**src/rtl/pc_redirect_ctrl.sv**
```systemverilog
// Turns the EX-stage resolver result into a single PC redirect for fetch,
// flushes younger stages, flags misaligned targets and keeps branch statistics.
module pc_redirect_ctrl (
  input  logic        clk,
  input  logic        rst_n,
  input  logic        ex_valid,
  input  logic        ex_stall,
  input  logic        ex_is_branch,
  input  logic        ex_is_jump,
  input  logic        ex_modify_pc,
  input  logic [31:0] ex_update_pc,
  input  logic        if_stall,
  output logic        redirect_valid,
  output logic [31:0] redirect_pc,
  output logic        flush_if_id,
  output logic        flush_id_ex,
  output logic        misalign_exc,
  output logic [31:0] branch_cnt,
  output logic [31:0] taken_cnt
);

  localparam logic [0:0] IDLE    = 1'b0;
  localparam logic [0:0] PENDING = 1'b1;

  logic [0:0]  state;
  logic [0:0]  state_next;
  logic [31:0] pending_pc;
  logic        fired;
  logic        req;
  logic        mis;
  logic        accepted;
  logic        capture;
  logic        branch_event;

  assign req      = ex_valid & ex_modify_pc & ~fired;
  assign mis      = req & (ex_update_pc[1:0] != 2'b00);
  assign accepted = (state == IDLE) & req;
  assign capture  = accepted & ~mis & if_stall;

  // A decoder never flags both; excluding jumps keeps JAL/JALR out of the stats.
  assign branch_event = ex_valid & ex_is_branch & ~ex_is_jump & ~ex_stall;

  always_comb begin
    redirect_valid = 1'b0;
    redirect_pc    = 32'h0;
    flush_if_id    = 1'b0;
    flush_id_ex    = 1'b0;
    misalign_exc   = 1'b0;
    state_next     = state;
    if (rst_n) begin
      case (state)
        IDLE: begin
          if (req) begin
            flush_if_id = 1'b1;
            flush_id_ex = 1'b1;
            if (mis) begin
              misalign_exc = 1'b1;
            end else if (!if_stall) begin
              redirect_valid = 1'b1;
              redirect_pc    = ex_update_pc;
            end else begin
              state_next = PENDING;
            end
          end
        end
        PENDING: begin
          redirect_valid = 1'b1;
          redirect_pc    = pending_pc;
          flush_if_id    = 1'b1;
          if (!if_stall) state_next = IDLE;
        end
        default: state_next = IDLE;
      endcase
    end
  end

  // fired remembers an already-acted-on request while EX holds the same instruction.
  always_ff @(posedge clk or negedge rst_n) begin
    if (!rst_n) begin
      state      <= IDLE;
      pending_pc <= 32'h0;
      fired      <= 1'b0;
      branch_cnt <= 32'h0;
      taken_cnt  <= 32'h0;
    end else begin
      state <= state_next;
      fired <= ex_stall & (fired | accepted);
      if (capture) pending_pc <= ex_update_pc;
      if (branch_event) begin
        branch_cnt <= branch_cnt + 32'd1;
        if (ex_modify_pc) taken_cnt <= taken_cnt + 32'd1;
      end
    end
  end

endmodule

```
**config.mk**
```make
export PLATFORM = asap7
export DESIGN_NAME = pc_redirect_ctrl
export DESIGN_NICKNAME = d
export VERILOG_FILES = /design/src/rtl/pc_redirect_ctrl.sv
export SDC_FILE = /design/constraint.sdc
export NUM_CORES = 1
export LEC_CHECK = 0
export BUFFER_PORTS_ARGS = -buffer_cell BUFx2_ASAP7_75t_R
export CAP_MARGIN = 30
export CELL_PAD_IN_SITES_DETAIL_PLACEMENT = 1
export CELL_PAD_IN_SITES_GLOBAL_PLACEMENT = 1
export CORE_ASPECT_RATIO = 1.1
export CORE_MARGIN = 1
export CORE_UTILIZATION = 40
export CORNER = TC
export CTS_CLUSTER_DIAMETER = 25
export DETAILED_ROUTE_END_ITERATION = 16
export GPL_TIMING_DRIVEN = 0
export MAX_ROUTING_LAYER = M5
export PLACE_DENSITY = 0.82
export SYNTH_ARGS = -nofsm -noshare
export SYNTH_HDL_FRONTEND = slang
export SYNTH_SLANG_ARGS = --single-unit
```
**constraint.sdc**
```tcl
# times in ps, capacitances in fF
create_clock -name clk -period 560 [get_ports clk]
set_input_delay 112 -clock clk [delete_from_list [all_inputs] [get_ports clk]]
set_output_delay 112 -clock clk [all_outputs]
set_load 1 [all_outputs]
```
==> metrics.md, run 1 <==
| Metric | Value |
|---|---|
| Final Slew Violations | `0` |
| Via/cell ratio | `6.55` |
| Vias in the first global route | `about 5.7k` |
| Footprint of the multi-input gates | `roughly 31 sq um` |
| Die outline width | `approximately 15 microns` |
| Layout cell share with drive strength beyond 1 | `32.8%` |
| Critical path startpoint category | `primary input` |
| DRT Pass-1 Iters | `4` |
| Floorplan core area | `181 sq um` |
| Routability Congestion | `about 0.63` |
| Seq/Total Area, Yosys | `50.4%` |
| FF/Latch Area | `37.1 sq um` |
| Power Total | `between 400 and 500 uW` |
| Critical Path End Type | `output pin` |
| Total setup buffers inserted after CTS | `0` |
| WL final | `approximately 1800 microns` |
| Clk Tree Root Cell | `BUFx4` |
| Num CTS Buffers | `9` |
| M4 Usage GRT | `roughly 2.6%` |
| Leak pwr | `roughly 70 nW` |
| Final period utilization | `just under 90%` |
| Syn avg cell area | `0.149 sq um` |
| Synthesis-stage register bit count | `about 100` |
| Site row count | `52` |
| Final ANT Viol Nets | `0` |
| Worst Path Arrival | `375 ps` |
| Cells after synthesis | `493` |
| Net count, final | `roughly 780` |
| Critical path required time | `~450 ps` |
| CP Class | `in2out` |
| Layout area overhead | `27.3%` |
| Cell Area, Synth | `73.7 sq um` |
| Hold Path Class | `in2async` |
| Slew Limit Headroom | `79.9%` |
| First-pass GRT wire length | `2840 microns` |
| Residual DRC | `0` |
| Fillers | `~1.3k` |
| Pin count of the biggest net entering global routing | `46` |
| Max clock buf depth | `2` |
| Remaining global-route overflow | `0` |
| Antenna diodes | `0` |
| Fmax | `~2 GHz` |
| Count of final setup violators | `0` |
| Min cycle time layout | `487 ps` |
| Clock sink count | `98` |
| Fin Setup TNS | `0 ps` |
| Max Fanout on Critical Path | `45` |
| M2 wire length | `roughly 630 microns` |
| M3 WL post-DR | `about 900 microns` |
| Final Hold Slack | `around 37 ps` |
| Worst slew pin tran | `about 64 ps` |
| M2 Track Usage GR | `a little under a fifth` |
| Pwr/cell area | `roughly 4800 mW/mm^2` |
| Gr usage total | `between 10% and 20%` |
| Via count | `approximately 5.6k` |
| Clk Latency, worst-skew pair | `67 ps` |
| DP Wirelength | `1390 microns` |
| Clock-pin slew on the worst setup and hold paths | `roughly 30 ps` |
| M4 WL | `approximately 150 microns` |
| Die H | `between 15 and 20 microns` |
| WL per Instance | `a little over 2 microns` |
| Total die area | `243 sq um` |
| Cts hold-fix bufs | `0` |
| I/O pin cnt | `140` |
| Hold Fails Final Rpt | `0` |
| Maxcap violations | `0` |
| Synth Warn # | `1` |
| Starting Density | `about two fifths` |
| Clock skew | `between 5 and 6 ps` |
| M3 GRT Util | `between 10% and 20%` |
| CTS resizes | `0` |
| First DRT Iteration DRCs | `~130` |
| CTS tree | `done` |
| CTS HTree Levels | `3` |
| RSZ-0062 raised after global routing | `no` |
| Status | `finished clean` |
| VDD IR max | `roughly 0.0014 V` |
| Netlist cell types | `21` |
| I/O Buffers | `between 100 and 150` |
| GR peak layer | `M3` |
cell type report:
type / count / share of cell area [%]
Clock inverter: 3 / 0.264
Sequential cell: 98 / 39.6
Tap cell: 104 / 3.23
Tie cell: 98 / 4.57
Clock buffer: 13 / 1.65
Multi-Input combinational cell: 277 / 32.8
Inverter: 98 / 4.57
Timing Repair Buffer: 141 / 11.8
Buffer: 19 / 1.49
logic make-up (layout without fill, tap and decap cells):
kind of cell	after synthesis	after routing	share of synthesized area, %
simple gates	148	148	18.9
buf+inv	117	274	7.72
xor+xnor	61	61	13.4
other cells	1	98	0.0594
flops	98	98	50.4
compound gates	68	68	9.52
where the power goes:
group	leakage (nW)	internal (mW)	switching [mW]
Clock	2.21	0.0527	0.0680
Combinational	50.9	0.0560	0.0492
Sequential	16.1	0.195	0.0278
path summary, 6_finish.rpt:
kind / start / end / slack, ps / cells past startpoint
worst min-delay path: rst_n / taken_cnt[16] / 37 / 1
worst max register to register: branch_cnt[4] / branch_cnt[27] / 226 / 5
max in group asynchronous: rst_n / pending_pc[5] / 447 / 2
min in group clk: pending_pc[0] / pending_pc[0] / 63 / 1
worst max-delay path: rst_n / redirect_pc[30] / 73 / 7
worst min register to register: pending_pc[0] / pending_pc[0] / 63 / 1
flip-flops by register name, summed over array words and instances (netlist names):
signal,cells
state,1
branch_cnt,32
taken_cnt,32
pending_pc,32
fired,1
synthesized netlist by cell type (all sizes together):
master	n	area share, %
NAND2	3	0.36
OR4	33	4.6
AND2	4	0.47
TIEHI	1	0.059
BUF	19	1.9
NOR2	45	5.3
AO32	30	4.7
INV	98	5.8
OR3	37	4.4
OAI21	3	0.47
AND5	1	0.16
AND3	4	0.47
OR5	16	2.5
DFFASRHQN	98	50
AO22	1	0.18
OA21	4	0.55
XNOR2	61	13
AO21	30	3.6
OR2	5	0.59
stage by stage:
| step | instances | instance area (sq um) | util (%) | worst slack, ps |
|---|---|---|---|---|
| final | 851 | 93.8 | 51.7 | 72.9 |
| after global routing | 851 | 93.8 | 51.7 | 55.4 |
| after CTS | 851 | 93.8 | 51.7 | 78.2 |
| after detailed placement | 835 | 92.0 | 50.8 | 77.9 |
| after global placement | 833 | 91.1 | 50.3 | -78.8 |
| after floorplan | 590 | 77.9 | - | 198 |
critical path: stages:
cell    delay (ps)
BUFx3           30
BUFx24          37
BUFx2           43
AND5x1          51
BUFx2           35
AO32x1          32
BUFx2           20
cells in the final DEF, fill, tap and decap left out, types with 5 or more instances in the layout:
cell type	count
OR5x1	16
OR4x1	33
OR3x1	37
DFFASRHQNx1	98
AO32x1	30
XNOR2x2	56
BUFx2	157
XNOR2x1	5
OR2x2	5
INVx1	98
BUFx4	9
TIEHIx1	98
AO21x1	30
NOR2x1	45
layer usage:
layer / part of all wire, % / up-vias
M7: 0 / -
M6: 0 / 0
M5: 4.5 / 0
M4: 8.4 / 82
M3: 51 / 351
M2: 36 / 3094
M1: - / 2046
Note: power is estimated with default switching activity, not from simulation.
==> inputs of run 2 (changes only) <==
Settings changed: CELL_PAD_IN_SITES_GLOBAL_PLACEMENT 1 to 2, CORE_UTILIZATION 40 to 39, PLACE_DENSITY 0.82 to 0.9.
==> metrics.md, run 2 (synthesized netlist as in run 1, its figures left out) <==
| Metric | Value |
|---|---|
| Fin Setup TNS | `0 ps (unchanged)` |
| Max clock buf depth | `2 (unchanged)` |
| Sw frac | `32.4% (was 32.3%)` |
| WL per Instance | `2.03 microns (was 2.07 microns)` |
| CTS HTree Levels | `3 (unchanged)` |
| Count of final setup violators | `0 (unchanged)` |
| Post-place setup slack | `58.5 ps (was 77.9 ps)` |
| Fin worst setup slack | `53.5 ps (was 72.9 ps)` |
| Finished Cell Area | `93.7 sq um (was 93.8 sq um)` |
| Min cycle time layout | `506 ps (was 487 ps)` |
| Total setup buffers inserted after CTS | `0 (unchanged)` |
| Final std cells w/o fill | `853 (was 851)` |
| Remaining global-route overflow | `0 (unchanged)` |
| Clk Latency, worst-skew pair | `66 ps (was 67 ps)` |
| CTS resizes | `0 (unchanged)` |
| I/O Buffers | `139 (unchanged)` |
| CP peak stage delay | `51 ps (about the same)` |
| RSZ-0062 raised after global routing | `no (unchanged)` |
| I/O pin cnt | `140 (unchanged)` |
| Placed instance count | `837 (was 835)` |
| Num CTS Buffers | `9 (unchanged)` |
| Largest registers | `branch_cnt: 32 flops, pending_pc: 32 flops, taken_cnt: 32 flops (unchanged)` |
| Final period utilization | `90.4% (was 87.0%)` |
| Critical Path End Type | `output pin (unchanged)` |
| Gate power share | `23.3% (was 23.5%)` |
| Cell-by-cell trace of the critical path | `BUFx3, BUFx24, BUFx2, AND5x1, BUFx2, AO32x1, BUFx2 (unchanged)` |
| Clock sink count | `98 (unchanged)` |
| Most common cell after layout, fill and taps aside | `BUFx2 (unchanged)` |
| Clock-pin slew on the worst setup and hold paths | `28 ps (was 30 ps)` |
| Critical path required time | `448 ps (about the same)` |
| Total die area | `248 sq um (was 243 sq um)` |
| Site row count | `53 (was 52)` |
| M2 wire length | `692 microns (was 632 microns)` |
| Gr usage total | `11.2% (was 11.7%)` |
| CTS tree | `done (unchanged)` |
| First DRT Iteration DRCs | `100 (was 125)` |
| Die H | `16.4 microns (was 16.2 microns)` |
| Status | `finished clean (unchanged)` |
| Via/cell ratio | `6.46 (was 6.55)` |
| CP Class | `in2out (unchanged)` |
| Hold Path Class | `in2async (unchanged)` |
| Via count | `5507 (was 5573)` |
| Antenna diodes | `0 (unchanged)` |
| Layout area overhead | `27.2% (was 27.3%)` |
| Pwr/cell area | `4790 mW/mm^2 (about the same)` |
| Fmax | `1.97 GHz (was 2.05 GHz)` |
| Worst slew pin tran | `84.6 ps (was 64.3 ps)` |
| Slew Limit Headroom | `73.5% (was 79.9%)` |
| Max Fanout on Critical Path | `43 (was 45)` |
| Critical path startpoint category | `primary input (unchanged)` |
| VDD IR max | `0.00145 V (was 0.00135 V)` |
| Worst Path Arrival | `394 ps (was 375 ps)` |
| Switching power | `145 uW (about the same)` |
| M4 WL | `142 microns (was 148 microns)` |
| DP Wirelength | `1340 microns (was 1390 microns)` |
| M3 WL post-DR | `829 microns (was 902 microns)` |
| First-pass GRT wire length | `2790 microns (was 2840 microns)` |
| Crit path max-delay family | `buffers and inverters (unchanged)` |
| Commonest non-fill, non-tap cells in the layout | `BUFx2 (157), INVx1 (98), DFFASRHQNx1 (98), TIEHIx1 (98), XNOR2x2 (56) (unchanged)` |
| Buf/Inv on CP | `5 (unchanged)` |
| Vias in the first global route | `5521 (was 5663)` |
| WL final | `1730 microns (was 1760 microns)` |
| Clock share of power | `27.1% (was 26.9%)` |
| Cts hold-fix bufs | `0 (unchanged)` |
| Pin count of the biggest net entering global routing | `44 (was 46)` |
| Final Slew Violations | `0 (unchanged)` |
| Clk Tree Root Cell | `BUFx4 (unchanged)` |
| Area post-placement | `91.9 sq um (was 92.0 sq um)` |
| CP most frequent cell | `BUFx2 (unchanged)` |
| Net count, final | `782 (unchanged)` |
| Clock skew | `4.77 ps (was 5.23 ps)` |
| Routability Congestion | `0.614 (was 0.631)` |
| Die outline width | `15.1 microns (was 14.9 microns)` |
| Floorplan core area | `187 sq um (was 181 sq um)` |
| CP max-delay cell | `AND5x1 (unchanged)` |
| Pint | `303 uW (was 304 uW)` |
| Residual DRC | `0 (unchanged)` |
| Layout cell share with drive strength beyond 1 | `32.8% (unchanged)` |
| Final core utilization | `50.1% (was 51.7%)` |
| Leak pwr | `69.0 nW (was 69.2 nW)` |
| Final ANT Viol Nets | `0 (unchanged)` |
| Starting Density | `39.4% (was 40.7%)` |
| Maxcap violations | `0 (unchanged)` |
| DRT Pass-1 Iters | `3 (was 4)` |
| Hold Fails Final Rpt | `0 (unchanged)` |
| Seq pwr share | `49.6% (about the same)` |
## run 2: metrics by stage
| stage | hold WS (ps) | power (mW) |
|---|---|---|
| after detailed placement | 61.6 | 0.332 |
| final | 46.1 | 0.448 |
| after global placement | 61.6 | 0.328 |
| after global routing | 43.7 | 0.465 |
| after floorplan | 59.6 | 0.295 |
| after CTS | 46.3 | 0.452 |
## run 2: area by class of cell
| cell class | instances | area (sq um) |
|---|---|---|
| sequential | 98 | 37.1 |
| fill | 1288 | 93.3 |
| inverter | 98 | 4.29 |
| tie | 98 | 4.29 |
| multi-input combinational | 277 | 30.8 |
| clock buffer | 13 | 1.55 |
| tap | 106 | 3.09 |
| buffer | 19 | 1.40 |
| clock inverter | 3 | 0.248 |
| timing repair buffer | 141 | 10.9 |
## run 2: worst paths after layout
check	from	end	slack, ps	cells past startpoint
setup / recovery	rst_n	redirect_pc[30]	54	7
hold / removal	rst_n	branch_cnt[31]	46	1
setup reg to reg	branch_cnt[4]	branch_cnt[23]	223	5
hold reg to reg	pending_pc[0]	pending_pc[0]	61	1
max in group asynchronous	rst_n	pending_pc[26]	429	2
min in group clk	pending_pc[0]	pending_pc[0]	61	1
## run 2: per-layer routing
metal,GRT usage (%),share of wire [%]
M7,-,0
M6,-,0
M5,2.51,3.6
M4,2.33,8.2
M3,17.0,48
M2,20.4,40
## run 2: power groups by stage
stage	logic [mW]	registers, mW	clock network, mW
6_report	0.105	0.222	0.121
5_1_grt	0.111	0.225	0.129
4_1_cts	0.105	0.223	0.124
3_5_place_dp	0.104	0.228	0
3_3_place_gp	0.101	0.227	0
2_1_floorplan	0.0716	0.224	0
==> inputs of run 3 (changes only) <==
Settings changed: ABC_CLOCK_PERIOD_IN_PS set to 570, CORE_UTILIZATION 39 to 36, HOLD_SLACK_MARGIN set to 12.0, PLACE_DENSITY 0.9 to 0.85.
Clock period 560 ps to 570 ps, I/O delays scaled along.
==> metrics.md, run 3 (synthesized netlist as in run 1, its figures left out) <==
| Metric | Value |
|---|---|
| DRT Pass-1 Iters | `4 (was 3)` |
| Net count, final | `782 (unchanged)` |
| First DRT Iteration DRCs | `155 (was 100)` |
| Final period utilization | `approximately 90%` |
| Starting Density | `36.5% (was 39.4%)` |
| Fin Setup TNS | `0 ps (unchanged)` |
| Via/cell ratio | `6.49 (was 6.46)` |
| Status | `finished clean (unchanged)` |
| Slew Limit Headroom | `71.2% (was 73.5%)` |
| M3 GRT Util | `17.0% (about the same)` |
| Final Slew Violations | `0 (unchanged)` |
| CTS HTree Levels | `3 (unchanged)` |
| VDD IR max | `0.00138 V (was 0.00145 V)` |
| Pwr/cell area | `4760 mW/mm^2 (was 4790 mW/mm^2)` |
| Layout cell share with drive strength beyond 1 | `32.8% (unchanged)` |
| Pint | `300 uW (was 303 uW)` |
| Final ANT Viol Nets | `0 (unchanged)` |
| CP max-delay cell | `AND5x1 (unchanged)` |
| Site row count | `55 (was 53)` |
| Leak pwr | `69.2 nW (was 69.0 nW)` |
| Via count | `5563 (was 5507)` |
| Maxcap violations | `0 (unchanged)` |
| First-pass GRT wire length | `2800 microns (was 2790 microns)` |
| Layout area overhead | `27.5% (was 27.2%)` |
| Critical path required time | `456 ps (was 448 ps)` |
| Crit path max-delay family | `buffers and inverters (unchanged)` |
| Worst Path Arrival | `413 ps (was 394 ps)` |
| RSZ-0062 raised after global routing | `no (unchanged)` |
| CP most frequent cell | `BUFx2 (unchanged)` |
| Routability Congestion | `0.636 (was 0.614)` |
| Antenna diodes | `0 (unchanged)` |
| Floorplan core area | `202 sq um (was 187 sq um)` |
| I/O Buffers | `139 (unchanged)` |
| M4 Usage GRT | `2.24% (was 2.33%)` |
| Num CTS Buffers | `9 (unchanged)` |
| CP Class | `in2out (unchanged)` |
| Clk Tree Root Cell | `BUFx4 (unchanged)` |
| Clock share of power | `28.2% (was 27.1%)` |
| Die H | `17.0 microns (was 16.4 microns)` |
| Clock skew | `5.83 ps (was 4.77 ps)` |
| Max Fanout on Critical Path | `40 (was 43)` |
| Fmax | `between 1.5 and 2 GHz` |
| I/O pin cnt | `140 (unchanged)` |
| Residual DRC | `0 (unchanged)` |
| Clock-pin slew on the worst setup and hold paths | `29 ps (was 28 ps)` |
| Max clock buf depth | `2 (unchanged)` |
| Gate power share | `23.0% (was 23.3%)` |
| Cell-by-cell trace of the critical path | `BUFx3, BUFx24, BUFx2, AND5x1, BUFx2, AO32x1, BUFx2 (unchanged)` |
| Cts hold-fix bufs | `0 (unchanged)` |
| Critical path startpoint category | `primary input (unchanged)` |
| Fin worst setup slack | `42.9 ps (was 53.5 ps)` |
| DP Wirelength | `1380 microns (was 1340 microns)` |
| Count of final setup violators | `0 (unchanged)` |
| Post-place setup slack | `51.7 ps (was 58.5 ps)` |
| Remaining global-route overflow | `0 (unchanged)` |
| Placed instance count | `841 (was 837)` |
| Hold Fails Final Rpt | `0 (unchanged)` |
| Final core utilization | `46.5% (was 50.1%)` |
| Sw frac | `32.9% (was 32.4%)` |
| Most common cell after layout, fill and taps aside | `BUFx2 (unchanged)` |
| Hold Path Class | `in2async (unchanged)` |
| WL per Instance | `2.08 microns (was 2.03 microns)` |
| Total setup buffers inserted after CTS | `0 (unchanged)` |
| Switching power | `147 uW (was 145 uW)` |
| Worst slew pin tran | `92.1 ps (was 84.6 ps)` |
| M2 Track Usage GR | `17.8% (was 20.4%)` |
| Die outline width | `15.6 microns (was 15.1 microns)` |
| Largest registers | `branch_cnt: 32 flops, pending_pc: 32 flops, taken_cnt: 32 flops (unchanged)` |
| Pin count of the biggest net entering global routing | `41 (was 44)` |
| CTS resizes | `0 (unchanged)` |
| Critical Path End Type | `output pin (unchanged)` |
| Final std cells w/o fill | `857 (was 853)` |
| GR peak layer | `M2 (unchanged)` |
| Vias in the first global route | `5544 (was 5521)` |
| Final Hold Slack | `50.1 ps (was 46.1 ps)` |
| Commonest non-fill, non-tap cells in the layout | `BUFx2 (156), INVx1 (98), DFFASRHQNx1 (98), TIEHIx1 (98), XNOR2x2 (56) (was BUFx2 (157), INVx1 (98), DFFASRHQNx1 (98), TIEHIx1 (98), XNOR2x2 (56))` |
| Total die area | `266 sq um (was 248 sq um)` |
| Clock sink count | `98 (unchanged)` |
| CTS tree | `done (unchanged)` |
| Seq pwr share | `48.8% (was 49.6%)` |
| CP peak stage delay | `52 ps (was 51 ps)` |
| Gr usage total | `10.7% (was 11.2%)` |
| Buf/Inv on CP | `5 (unchanged)` |
| WL final | `1780 microns (was 1730 microns)` |
| Min cycle time layout | `between 500 and 600 ps` |
| Clk Latency, worst-skew pair | `67 ps (was 66 ps)` |
| Fillers | `1333 (was 1288)` |
[run 3: final cells by class]
cell class	instances	area (sq um)	share of cell area (%)
sequential	98	37.1	39.6
multi-input combinational	277	30.8	32.8
timing repair buffer	141	10.9	11.6
inverter	98	4.29	4.56
tie	98	4.29	4.56
tap	110	3.21	3.42
clock buffer	12	1.53	1.63
buffer	19	1.40	1.49
clock inverter	4	0.365	0.388
[run 3: final timing paths]
kind	startpoint	slack [ps]	endpoint	cells after the start
setup / recovery	rst_n	43	redirect_pc[30]	7
hold / removal	rst_n	50	branch_cnt[4]	1
setup reg to reg	branch_cnt[15]	234	branch_cnt[25]	5
hold reg to reg	pending_pc[0]	62	pending_pc[0]	1
max in group asynchronous	rst_n	430	pending_pc[21]	2
min in group clk	pending_pc[0]	62	pending_pc[0]	1
[run 3: through the flow]
stage	power, mW	instance area [sq um]
global route	0.465	93.9
finish	0.447	93.9
global placement	0.322	91.3
detailed placement	0.326	92.0
floorplan	0.290	77.9
CTS	0.451	93.9
[run 3: power groups by stage]
stage	logic (mW)	registers (mW)	clock network, mW
global placement	0.0992	0.223	0
finish	0.103	0.218	0.126
detailed placement	0.103	0.224	0
global route	0.109	0.221	0.135
CTS	0.103	0.219	0.129
floorplan	0.0703	0.220	0
[run 3: layer usage]
layer	wire [microns]	share of wire, %
M7	0	0
M6	0	0
M5	80	4.5
M4	119	6.7
M3	898	50
M2	681	38
